<file path="src/rtl/fibonacci_calculator_if.sv">
// Handshake bundle between the Fibonacci engine and its requester.
// The master side issues start_i/n_i; the slave side returns status and result.
interface fibonacci_calculator_if #(
  parameter int unsigned IW = 5,
  parameter int unsigned N  = 14
);
  logic          start_i;
  logic [IW-1:0] n_i;
  logic          ready_o;
  logic          done_o;
  logic [N-1:0]  fib_o;
  logic          overflow_o;

  modport master (
    output start_i, n_i,
    input  ready_o, done_o, fib_o, overflow_o
  );

  modport slave (
    input  start_i, n_i,
    output ready_o, done_o, fib_o, overflow_o
  );
endinterface

</file>
<file path="src/rtl/fibonacci_calculator.sv">
// Iterative Fibonacci engine: one addition per clock, result held until the
// next completion. Overflow flags travel with the values they describe.
// Optional macro FIB_DECIMAL_CLAMP_EN: clamp results to the 4-digit BCD range
// (9999) and flag anything larger, for the downstream binary->BCD display path.
module fibonacci_calculator #(
  parameter int unsigned IW = 5,
  parameter int unsigned N  = 14
) (
  input  logic                   clk_i,
  input  logic                   reset_i,
  fibonacci_calculator_if.slave  bus
);

  typedef enum logic [1:0] {
    IDLE = 2'd0,
    OP   = 2'd1,
    DONE = 2'd2
  } state_t;

  state_t        state;
  logic [N-1:0]  t0;
  logic [N-1:0]  t1;
  logic [IW-1:0] count;
  logic          ov0;
  logic          ov1;
  logic [N-1:0]  fib_q;
  logic          ovf_q;

  logic [N:0]    sum;
  logic [N-1:0]  res_fib;
  logic          res_ovf;

  assign sum = {1'b0, t0} + {1'b0, t1};

  assign bus.ready_o    = (state == IDLE);
  assign bus.done_o     = (state == DONE);
  assign bus.fib_o      = fib_q;
  assign bus.overflow_o = ovf_q;

`ifdef FIB_DECIMAL_CLAMP_EN
  localparam logic [N-1:0] BCD_MAX = N'(9999);

  if (N < 14) begin : g_width_check
    $error("fibonacci_calculator: FIB_DECIMAL_CLAMP_EN needs N >= 14");
  end

  // Result selection: saturate anything that will not fit four BCD digits
  always_comb begin
    res_fib = t0;
    res_ovf = 1'b0;
    if (ov0 || (t0 > BCD_MAX)) begin
      res_fib = BCD_MAX;
      res_ovf = 1'b1;
    end
  end
`else
  // Result selection: pass the wrapped N-bit value and its sticky flag
  always_comb begin
    res_fib = t0;
    res_ovf = ov0;
  end
`endif

  // Control FSM plus datapath registers; results update only on OP->DONE
  always_ff @(posedge clk_i or posedge reset_i) begin
    if (reset_i) begin
      state <= IDLE;
      t0    <= '0;
      t1    <= '0;
      count <= '0;
      ov0   <= 1'b0;
      ov1   <= 1'b0;
      fib_q <= '0;
      ovf_q <= 1'b0;
    end else begin
      case (state)
        IDLE: begin
          if (bus.start_i) begin
            t0    <= '0;
            t1    <= N'(1);
            ov0   <= 1'b0;
            ov1   <= 1'b0;
            count <= bus.n_i;
            state <= OP;
          end
        end
        OP: begin
          if (count != '0) begin
            t0    <= t1;
            t1    <= sum[N-1:0];
            ov0   <= ov1;
            ov1   <= ov0 | ov1 | sum[N];
            count <= count - 1'b1;
          end else begin
            fib_q <= res_fib;
            ovf_q <= res_ovf;
            state <= DONE;
          end
        end
        DONE: begin
          state <= IDLE;
        end
        default: begin
          state <= IDLE;
        end
      endcase
    end
  end

endmodule

</file>
<file path="src/flat_wrapper.sv">
// flat-port wrapper written by rule: the top's interface ports become plain ports
module fibonacci_calculator_flat 
#(
  parameter int unsigned IW = 5,
  parameter int unsigned N  = 14
)
  (clk_i, reset_i, bus_start_i, bus_n_i, bus_ready_o, bus_done_o, bus_fib_o, bus_overflow_o);
  fibonacci_calculator_if #(.IW(IW), .N(N)) bus_i ();
  input  logic clk_i;
  input  logic reset_i;
  input wire logic [$bits(bus_i.start_i)-1:0] bus_start_i;
  input wire logic [$bits(bus_i.n_i)-1:0] bus_n_i;
  output wire logic [$bits(bus_i.ready_o)-1:0] bus_ready_o;
  output wire logic [$bits(bus_i.done_o)-1:0] bus_done_o;
  output wire logic [$bits(bus_i.fib_o)-1:0] bus_fib_o;
  output wire logic [$bits(bus_i.overflow_o)-1:0] bus_overflow_o;
  assign bus_i.start_i = bus_start_i;
  assign bus_i.n_i = bus_n_i;
  assign bus_ready_o = bus_i.ready_o;
  assign bus_done_o = bus_i.done_o;
  assign bus_fib_o = bus_i.fib_o;
  assign bus_overflow_o = bus_i.overflow_o;
  fibonacci_calculator #(.IW(IW), .N(N)) u_core (.clk_i(clk_i), .reset_i(reset_i), .bus(bus_i));
endmodule
</file>
<file path="config.mk">
export PLATFORM = asap7
export DESIGN_NAME = fibonacci_calculator_flat
export DESIGN_NICKNAME = d
export VERILOG_FILES = /design/src/rtl/fibonacci_calculator_if.sv /design/src/rtl/fibonacci_calculator.sv /design/src/flat_wrapper.sv
export SDC_FILE = /design/constraint.sdc
export NUM_CORES = 1
export LEC_CHECK = 0
export BUFFER_PORTS_ARGS = -buffer_cell BUFx4_ASAP7_75t_R
export CORE_ASPECT_RATIO = 1.4
export CORE_MARGIN = 1
export CORE_UTILIZATION = 40
export CORNER = WC
export CTS_BUF_LIST = BUFx16f_ASAP7_75t_R
export DETAILED_ROUTE_END_ITERATION = 10
export SYNTH_ARGS = -nofsm -noshare
export SYNTH_HDL_FRONTEND = slang
export SYNTH_SLANG_ARGS = --single-unit
</file>
<file path="constraint.sdc">
# times in ps, capacitances in fF
create_clock -name clk_i -period 600 [get_ports clk_i]
set_input_delay 30 -clock clk_i [delete_from_list [all_inputs] [get_ports clk_i]]
set_output_delay 30 -clock clk_i [all_outputs]
set_load 0.5 [all_outputs]
</file>
==> results of run 1 <==
==> kinds of logic (layout without fill, tap and decap cells) <==
kind of cell             count (synthesis)  count (layout)
AO/OA/AOI/OAI                          102             102
XOR/XNOR                                19              19
adder cells (fa/ha/maj)                  8               8
buffers and inverters                   66              77
flip-flops                              52              52
other                                    1              52
AND/OR/NAND/NOR                        109             109
==> layer usage <==
layer	GRT usage	vias up	routed length (um)
M1	-	1281	-
M2	0.138	1891	350
M3	0.149	98	491
M4	0.0133	15	44
M5	0.0152	0	15
M6	0	0	0
M7	0	-	0
==> worst paths after layout <==
check | startpoint | end | slack [ps]
max | u_core.t1[0] | u_core.t1[8] | 54
min | bus_n_i[1] | u_core.count[1] | 16
max reg2reg | u_core.t1[0] | u_core.t1[8] | 54
min reg2reg | u_core.count[3] | u_core.count[3] | 89
max in group asynchronous | reset_i | u_core.t1[13] | 406
min in group asynchronous | reset_i | u_core.bus.fib_o[0] | 51
==> critical path, cell delays in order (launching register included) <==
cell and delay [ps]:
DFFASRHQNx1 115, NOR2x1 42, FAx1 49, MAJx2 58, AOI21x1 28, AOI211x1 56
OAI21x1 40, XNOR2x2 64, OA21x2 39, OAI21x1 18
==> area by class of cell <==
class                   count  area, um2
multi-input cells         238       26.3
fillers                   652       63.9
clock buffers               5       1.60
flip-flops and latches     52       19.7
tie cells                  52       2.27
inverters                  32       1.41
repair buffers             37       3.54
clock inverters             3      0.190
well taps                  96       2.80
==> placed cells by master (no fill, tap or decap), types with 2 or more instances in the layout <==
master       netlist  routed
AND2x2            16      16
AND3x1            16      16
AND4x1             5       5
AND5x1             3       3
AO21x1            16      16
AO22x1             2       2
AO32x1             5       5
AOI211x1           3       3
AOI21x1            7       7
AOI22x1            2       2
BUFx16f            0       5
BUFx2             30       9
BUFx3              3       2
BUFx4              0      24
DFFASRHQNx1       52      52
INVx1             32      32
INVx2              0       2
MAJx2              7       7
NAND2x1           33      33
NAND3x1            4       4
NOR2x1            10      10
OA211x2            4       4
OA21x2            30      30
OAI21x1           13      13
OAI22x1           16      16
OR2x2              8       8
OR3x1              9       9
OR4x1              3       3
TIEHIx1            1      52
XNOR2x2            8       8
XOR2x2            11      11
==> per-stage QoR <==
stage                     std cells  hold slack (ps)
final                           515             16.0
after global routing            515             16.4
after CTS                       515             14.9
after detailed placement        507             78.3
after global placement          507             77.1
after floorplan                 408             38.3
==> sequential cells by signal, summed over array words and instances (netlist names) <==
register               cells
u_core.res_fib            14
u_core.count               5
u_core.t1                 14
u_core.ov0                 1
u_core.state               2
u_core.bus.overflow_o      1
u_core.bus.fib_o          14
u_core.ov1                 1
==> power groups by stage <==
stage,Combinational (uW),Sequential (uW),Clock [uW]
detailed placement,398,193,0
global route,419,196,79.6
finish,397,191,76.6
CTS,399,192,77.6
global placement,395,192,0
floorplan,375,166,0
==> flow_metrics.env, run 1 <==
export IMPL_grt_max_degree=39
export IMPL_grt_overflow=0
export IMPL_nets=427
export IMPL_rsz0062_at_grt="false"
export IMPL_min_path_type="input pin to register"
export IMPL_ys_seq_area_frac=0.393
export IMPL_power_density_nw_per_um2=11500
export IMPL_grt_pass1_wl_um=1490
export IMPL_gp_congestion=0.530
export IMPL_yosysMostFrequentCell="DFFASRHQNx1"
export IMPL_synth_xor_area_frac=0.0608
export IMPL_path_class="register to register"
export IMPL_dieHeight_um=15.2
export IMPL_setup_viol=0
export IMPL_ant_nets=0
export IMPL_p_sw_frac=0.407
export IMPL_endpoint_kind="register"
export IMPL_drtIter0Drc=121
export IMPL_start_util=0.411
export IMPL_synthAdderAreaFrac=0.0224
export IMPL_critPathRequiredTime_ps=621
export IMPL_combPwrFrac=0.597
export IMPL_finalCoreUtilization=0.475
export IMPL_synthArstFlopShare=1.00
export IMPL_grt_usage=0.0654
export IMPL_outcome="finished, final reports clean"
export IMPL_tritoncts="built"
export IMPL_area_growth_syn_to_layout_pct=15.5
export IMPL_ys_ff_latch=52
export IMPL_p_total_uw=665
export IMPL_port_buffer_count=24
export IMPL_diodes=0
export IMPL_finalWorstSetupSlack_ps=54.4
export IMPL_die_area_um2=175
export IMPL_ctsResizeCount=0
export IMPL_cts_setup_buffers=0
export IMPL_cp_max_fo=4
export IMPL_grt_pass1_vias=3205
export IMPL_p_leak_uw=0.526
export IMPL_clock_path_buffers=2
export IMPL_syn_cell_area_um2=50.1
export IMPL_vias=3285
export IMPL_worstPathArrival_ps=566
export IMPL_intPower_uw=394
export IMPL_final_area_um2=57.9
export IMPL_tns_ps=0
export IMPL_min_period_ps=546
export IMPL_routed_via_density=6.38
export IMPL_relSlewSlack=0.201
export IMPL_dr_pass1_iters=3
export IMPL_finalHoldViolCount=0
export IMPL_synth_distinct_cells=36
export IMPL_netlist_area_leader_share=0.393
export IMPL_numCtsBuffers=5
export IMPL_pwr_share_seq=0.288
export IMPL_hold_buffers=0
export IMPL_ys_top_cells_by_count="DFFASRHQNx1, NAND2x1, INVx1"
export IMPL_synth_largest_area_cell="DFFASRHQNx1"
export IMPL_syn_inst=357
export IMPL_synth_compound_area_frac=0.240
export IMPL_reg2regPathDepth=9
export IMPL_tightest_slew_ps=256
export IMPL_dp_hpwl_um=658
export IMPL_wl_per_cell_um=1.75
export IMPL_cts_sinks=52
export IMPL_yosysWarnings=1
export IMPL_clkPwrFrac=0.115
export IMPL_root_buffer="BUFx16f"
export IMPL_synth_comb_area_leader="compound AO/OA/AOI/OAI gates"
export IMPL_critPathLaunchType="register"
export IMPL_clk_transition_reported_paths_ps=17
export IMPL_fp_dieW_um=11.5
export IMPL_fin_worst_skew_ps=3.53
export IMPL_place_area_um2=56.1
export IMPL_rows=48
export IMPL_dpl_worst_slack_ps=55.8
export IMPL_final_period_utilization=0.909
export IMPL_io_pins=25
export IMPL_core_um2=122
export IMPL_drive_gt1_frac=0.317
export IMPL_synth_top_flop_cell="DFFASRHQNx1"
export IMPL_fmax_ghz=1.83
export IMPL_drv_cap=0
export IMPL_clock_latency_ps=57
export IMPL_irDropWorstVdd_mv=3.16
export IMPL_maxSlewViolCount=0
export IMPL_drc=0
export IMPL_h_tree_depth=2
export IMPL_avgSynthCellArea_um2=0.140
export IMPL_switching_power_uw=270
export IMPL_yosys_top_cells_area="DFFASRHQNx1, OA21x2, NAND2x1"
export IMPL_hold_depth=3
export IMPL_wl_um=901
export IMPL_yosys_area_share_simple=0.202
Note: power is estimated with default switching activity, not from simulation.
==> run 2, diff against run 1 <==
Settings changed: CORE_UTILIZATION 40 to 47, PLACE_DENSITY set to 0.66.
==> run 2 against run 1 <==
  * Register-to-register slack hardly changed
  * Core utilization is 8.0 points higher
  * Clock skew increased by 0.50 ps
  * Setup slack worse by 0.55 ps
  * First-iteration DRC count decreased by 30%
  * Largest power group unchanged
==> flow_metrics.env, run 2 (same netlist as run 1, synthesis figures left out) <==
export IMPL_outcome="finished, final reports clean"
export IMPL_maxSlewViolCount=0
export IMPL_critPathRequiredTime_ps=626
export IMPL_wl_per_cell_um=1.87
export IMPL_diodes=0
export IMPL_setup_viol=0
export IMPL_finalHoldViolCount=0
export IMPL_dp_hpwl_um=673
export IMPL_grt_overflow=0
export IMPL_min_period_ps=546
export IMPL_layout_common_cells="DFFASRHQNx1, TIEHIx1, NAND2x1"
export IMPL_crit_start="u_core.t1[0]"
export IMPL_min_path_type="input pin to register"
export IMPL_vias=3353
export IMPL_worstPathArrival_ps=572
export IMPL_r2r_end="u_core.t1[12]"
export IMPL_grt_max_degree=30
export IMPL_core_um2=103
export IMPL_clock_latency_ps=58
export IMPL_clk_transition_reported_paths_ps=18
export IMPL_fin_worst_skew_ps=4.03
export IMPL_rsz0062_at_grt="false"
export IMPL_fp_dieW_um=10.7
export IMPL_irDropWorstVdd_mv=3.13
export IMPL_numCtsBuffers=5
export IMPL_final_period_utilization=0.910
export IMPL_clock_path_buffers=2
export IMPL_routed_via_density=6.67
export IMPL_relSlewSlack=0.384
export IMPL_io_pins=25
export IMPL_hold_depth=3
export IMPL_cp_endpoint="u_core.t1[12]"
export IMPL_ant_nets=0
export IMPL_drtIter0Drc=85
export IMPL_gp_congestion=0.541
export IMPL_hold_buffers=0
export IMPL_port_buffer_count=24
export IMPL_m3_length_um=528
export IMPL_tns_ps=0
export IMPL_grt_pass1_wl_um=1540
export IMPL_cp_max_fo=4
export IMPL_die_area_um2=152
export IMPL_drv_cap=0
export IMPL_cts_sinks=52
export IMPL_reg2regPathDepth=9
export IMPL_nFillCells=572
export IMPL_power_density_nw_per_um2=11600
export IMPL_tightest_slew_ps=197
export IMPL_rrSetupSlack_ps=54
export IMPL_rr_startpoint="u_core.t1[0]"
export IMPL_grt_pass1_vias=3192
export IMPL_cts_setup_buffers=0
export IMPL_path_class="register to register"
export IMPL_tritoncts="built"
export IMPL_fmax_ghz=1.83
export IMPL_drive_gt1_frac=0.313
export IMPL_p_leak_uw=0.523
export IMPL_ff_latch_area_um2=19.7
export IMPL_dr_pass1_iters=4
export IMPL_grt_usage=0.0802
export IMPL_ctsResizeCount=0
export IMPL_rows=44
export IMPL_nets=423
export IMPL_finalWorstSetupSlack_ps=53.9
export IMPL_drc=0
export IMPL_wl_um=939
export IMPL_area_growth_syn_to_layout_pct=14.5
export IMPL_multi_input_area_um2=26.3
export IMPL_wl_m2_um=337
export IMPL_start_util=0.485
export IMPL_endpoint_kind="register"
export IMPL_m4_length_um=50
export IMPL_root_buffer="BUFx16f"
export IMPL_critPathLaunchType="register"
export IMPL_dieHeight_um=14.2
export IMPL_dpl_worst_slack_ps=57.0
export IMPL_finalCoreUtilization=0.555
export IMPL_h_tree_depth=2
run 2: cell types whose count changed in the layout (fill, tap and decap cells not counted):
cell | before | now
BUFx2 | 9 | 5
INVx2 | 2 | 3
INVx4 | 1 | 0
INVx3 | 0 | 1
INVx1 | 32 | 31
run 2: worst min-delay path by stage:
stage	start	to	slack, ps
2_1_floorplan	bus_n_i[1]	u_core.count[1]	38
3_3_place_gp	bus_n_i[1]	u_core.count[1]	77
3_5_place_dp	bus_n_i[1]	u_core.count[1]	78
4_1_cts	bus_n_i[1]	u_core.count[1]	13
5_1_grt	bus_n_i[1]	u_core.count[1]	12
6_report	bus_n_i[1]	u_core.count[1]	15
run 2: per-layer routing:
layer	vias to the layer above	global-route usage	share of wire
M1	1273	-	-
M2	1916	0.166	0.36
M4	20	0.0174	0.053
M5	0	0.0225	0.023
M6	0	0	0
M7	-	0	0
M3	144	0.181	0.56
run 2: layout make-up:
type,instances,area share
tie cells,52,0.0397
multi-input cells,238,0.459
flip-flops and latches,52,0.344
repair buffers,33,0.0567
clock buffers,5,0.0280
inverters,32,0.0247
clock inverters,3,0.00330
well taps,88,0.0447
run 2: through the flow:
stage,hold slack (ps),std cells,power (uW),instance area [um2]
6_report,14.9,503,664,57.4
3_3_place_gp,77.0,495,584,55.6
5_1_grt,12.5,503,691,57.4
3_5_place_dp,77.6,495,588,55.6
4_1_cts,12.8,503,666,57.4
2_1_floorplan,38.3,408,541,52.3
run 2: critical path: stages, from the launching register on:
cell and delay [ps]:
DFFASRHQNx1 116, NOR2x1 42, FAx1 50, MAJx2 59, AOI21x1 28, AOI211x1 54, OAI21x1 39, AND4x1 61
AND3x1 40, OR3x1 25
run 2: where the power goes:
| part | switching, uW | leakage (uW) | internal, uW | total [uW] |
|---|---|---|---|---|
| logic | 188 | 0.361 | 204 | 393 |
| registers | 54.5 | 0.123 | 141 | 196 |
| clock network | 30.0 | 0.0378 | 46.2 | 76.2 |
| total | 272 | 0.523 | 391 | 664 |
==> run 3, diff against run 2 <==
Settings changed: RECOVER_POWER set to 100.
==> run 3 against run 2 <==
  * The flow now finishes with violations (max-slew violations)
  * Sequential power hardly changed
  * Maximum frequency fell by 0.17%
  * Routed wire length up 0.43%
  * Die area unchanged
  * Cell count stayed put
  * Critical endpoint is now u_core.ov1
  * Largest power group unchanged
==> flow_metrics.env, run 3 (same netlist as run 1, synthesis figures left out) <==
export IMPL_outcome="finished, violations left"
export IMPL_violations="max-slew violations"
export IMPL_drive_gt1_frac=0.311
export IMPL_fp_dieW_um=10.7
export IMPL_fmax_ghz=1.83
export IMPL_grt_max_degree=30
export IMPL_critPathRequiredTime_ps=618
export IMPL_min_from="bus_n_i[1]"
export IMPL_cts_sinks=52
export IMPL_worstPathArrival_ps=565
export IMPL_final_area_um2=57.2
export IMPL_layout_common_cells="DFFASRHQNx1, TIEHIx1, NAND2x1"
export IMPL_clock_latency_ps=58
export IMPL_wl_um=943
export IMPL_endpoint_kind="register"
export IMPL_start_util=0.485
export IMPL_rrSetupSlack_ps=53
export IMPL_clock_path_buffers=2
export IMPL_tightest_slew_ps=386
export IMPL_grt_pass1_wl_um=1540
export IMPL_fin_worst_skew_ps=4.05
export IMPL_core_um2=103
export IMPL_gp_congestion=0.541
export IMPL_drtIter0Drc=92
export IMPL_routed_via_density=6.69
export IMPL_power_density_nw_per_um2=11600
export IMPL_min_path_type="input pin to register"
export IMPL_area_growth_syn_to_layout_pct=14.3
export IMPL_holdPathEnd="u_core.count[1]"
export IMPL_place_area_um2=55.6
export IMPL_maxSlewViolCount=30
export IMPL_tritoncts="built"
export IMPL_reg2regPathDepth=9
export IMPL_tns_ps=0
export IMPL_grt_usage=0.0802
export IMPL_crit_path_top_delay_cell="DFFASRHQNx1"
export IMPL_ctsResizeCount=0
export IMPL_cp_max_fo=4
export IMPL_rsz0062_at_grt="false"
export IMPL_vias=3366
export IMPL_drv_cap=0
export IMPL_dpl_worst_slack_ps=57.0
export IMPL_root_buffer="BUFx16f"
export IMPL_finalHoldViolCount=0
export IMPL_critPathLaunchType="register"
export IMPL_p_leak_uw=0.517
export IMPL_dr_pass1_iters=4
export IMPL_cp_cell_sequence="NOR2x1 > FAx1 > MAJx2 > AOI21x1 > AOI211x1 > OA21x2 > OR4x1 > AND4x1 > OAI22x1"
export IMPL_setup_viol=0
export IMPL_clk_transition_reported_paths_ps=18
export IMPL_drc=0
export IMPL_ant_nets=0
export IMPL_rows=44
export IMPL_grt_pass1_vias=3192
export IMPL_dieHeight_um=14.2
export IMPL_dp_hpwl_um=673
export IMPL_relSlewSlack=-0.206
export IMPL_r2r_end="u_core.ov1"
export IMPL_final_period_utilization=0.912
export IMPL_slowest_delay_ps=116
export IMPL_wl_per_cell_um=1.87
export IMPL_whs_ps=14.8
export IMPL_hold_depth=3
export IMPL_h_tree_depth=2
export IMPL_min_period_ps=547
export IMPL_numCtsBuffers=5
export IMPL_diodes=0
export IMPL_nets=423
export IMPL_irDropWorstVdd_mv=3.14
export IMPL_cts_setup_buffers=0
export IMPL_grt_overflow=0
export IMPL_rr_startpoint="u_core.t1[0]"
export IMPL_port_buffer_count=24
export IMPL_cpLargestDelayFamily="compound AO/OA/AOI/OAI gates"
export IMPL_crit_start="u_core.t1[0]"
export IMPL_path_buf_inv=0
export IMPL_hold_buffers=0
export IMPL_path_class="register to register"
export IMPL_finalWorstSetupSlack_ps=52.9
export IMPL_io_pins=25
export IMPL_die_area_um2=152
==> run 3: worst register-to-register path, delay by kind of cell, from the launching register on <==
| family | cells | stage delay [ps] |
|---|---|---|
| compound gates | 4 | 155 |
| fa+ha+maj | 2 | 109 |
| flops | 1 | 116 |
| simple gates | 3 | 128 |
==> run 3: worst max-delay path by stage <==
stage	endpoint	cells after the start
after floorplan	u_core.t1[8]	9
after global placement	u_core.t1[8]	9
after detailed placement	u_core.t1[8]	9
after CTS	u_core.t1[12]	9
after global routing	u_core.t1[8]	9
final	u_core.ov1	9
==> run 3: power breakdown <==
group          total (uW)  internal (uW)  switching, uW
clock                76.1           46.2           29.9
sequential            196            141           54.5
combinational         392            204            188
==> run 3: metal layers <==
| layer | global-route usage | vias to the layer above | wire (um) |
|---|---|---|---|
| M1 | - | 1273 | - |
| M2 | 0.166 | 1935 | 343 |
| M3 | 0.181 | 138 | 529 |
| M4 | 0.0174 | 20 | 48 |
| M5 | 0.0225 | 0 | 22 |
| M6 | 0 | 0 | 0 |
| M7 | 0 | - | 0 |
==> run 3: layout make-up <==
type	instances	area, um2
tap	88	2.57
clock buffer	5	1.60
sequential	52	19.7
tie	52	2.27
fill	576	46.0
clock inverter	3	0.190
inverter	32	1.40
timing repair buffer	33	3.15
multi-input combinational	238	26.3
==> run 3: per-stage QoR <==
stage	cells	util	total power [uW]
floorplan	408	-	541
global placement	495	0.538	584
detailed placement	495	0.538	588
CTS	503	0.555	666
global route	503	0.554	690
finish	503	0.554	664
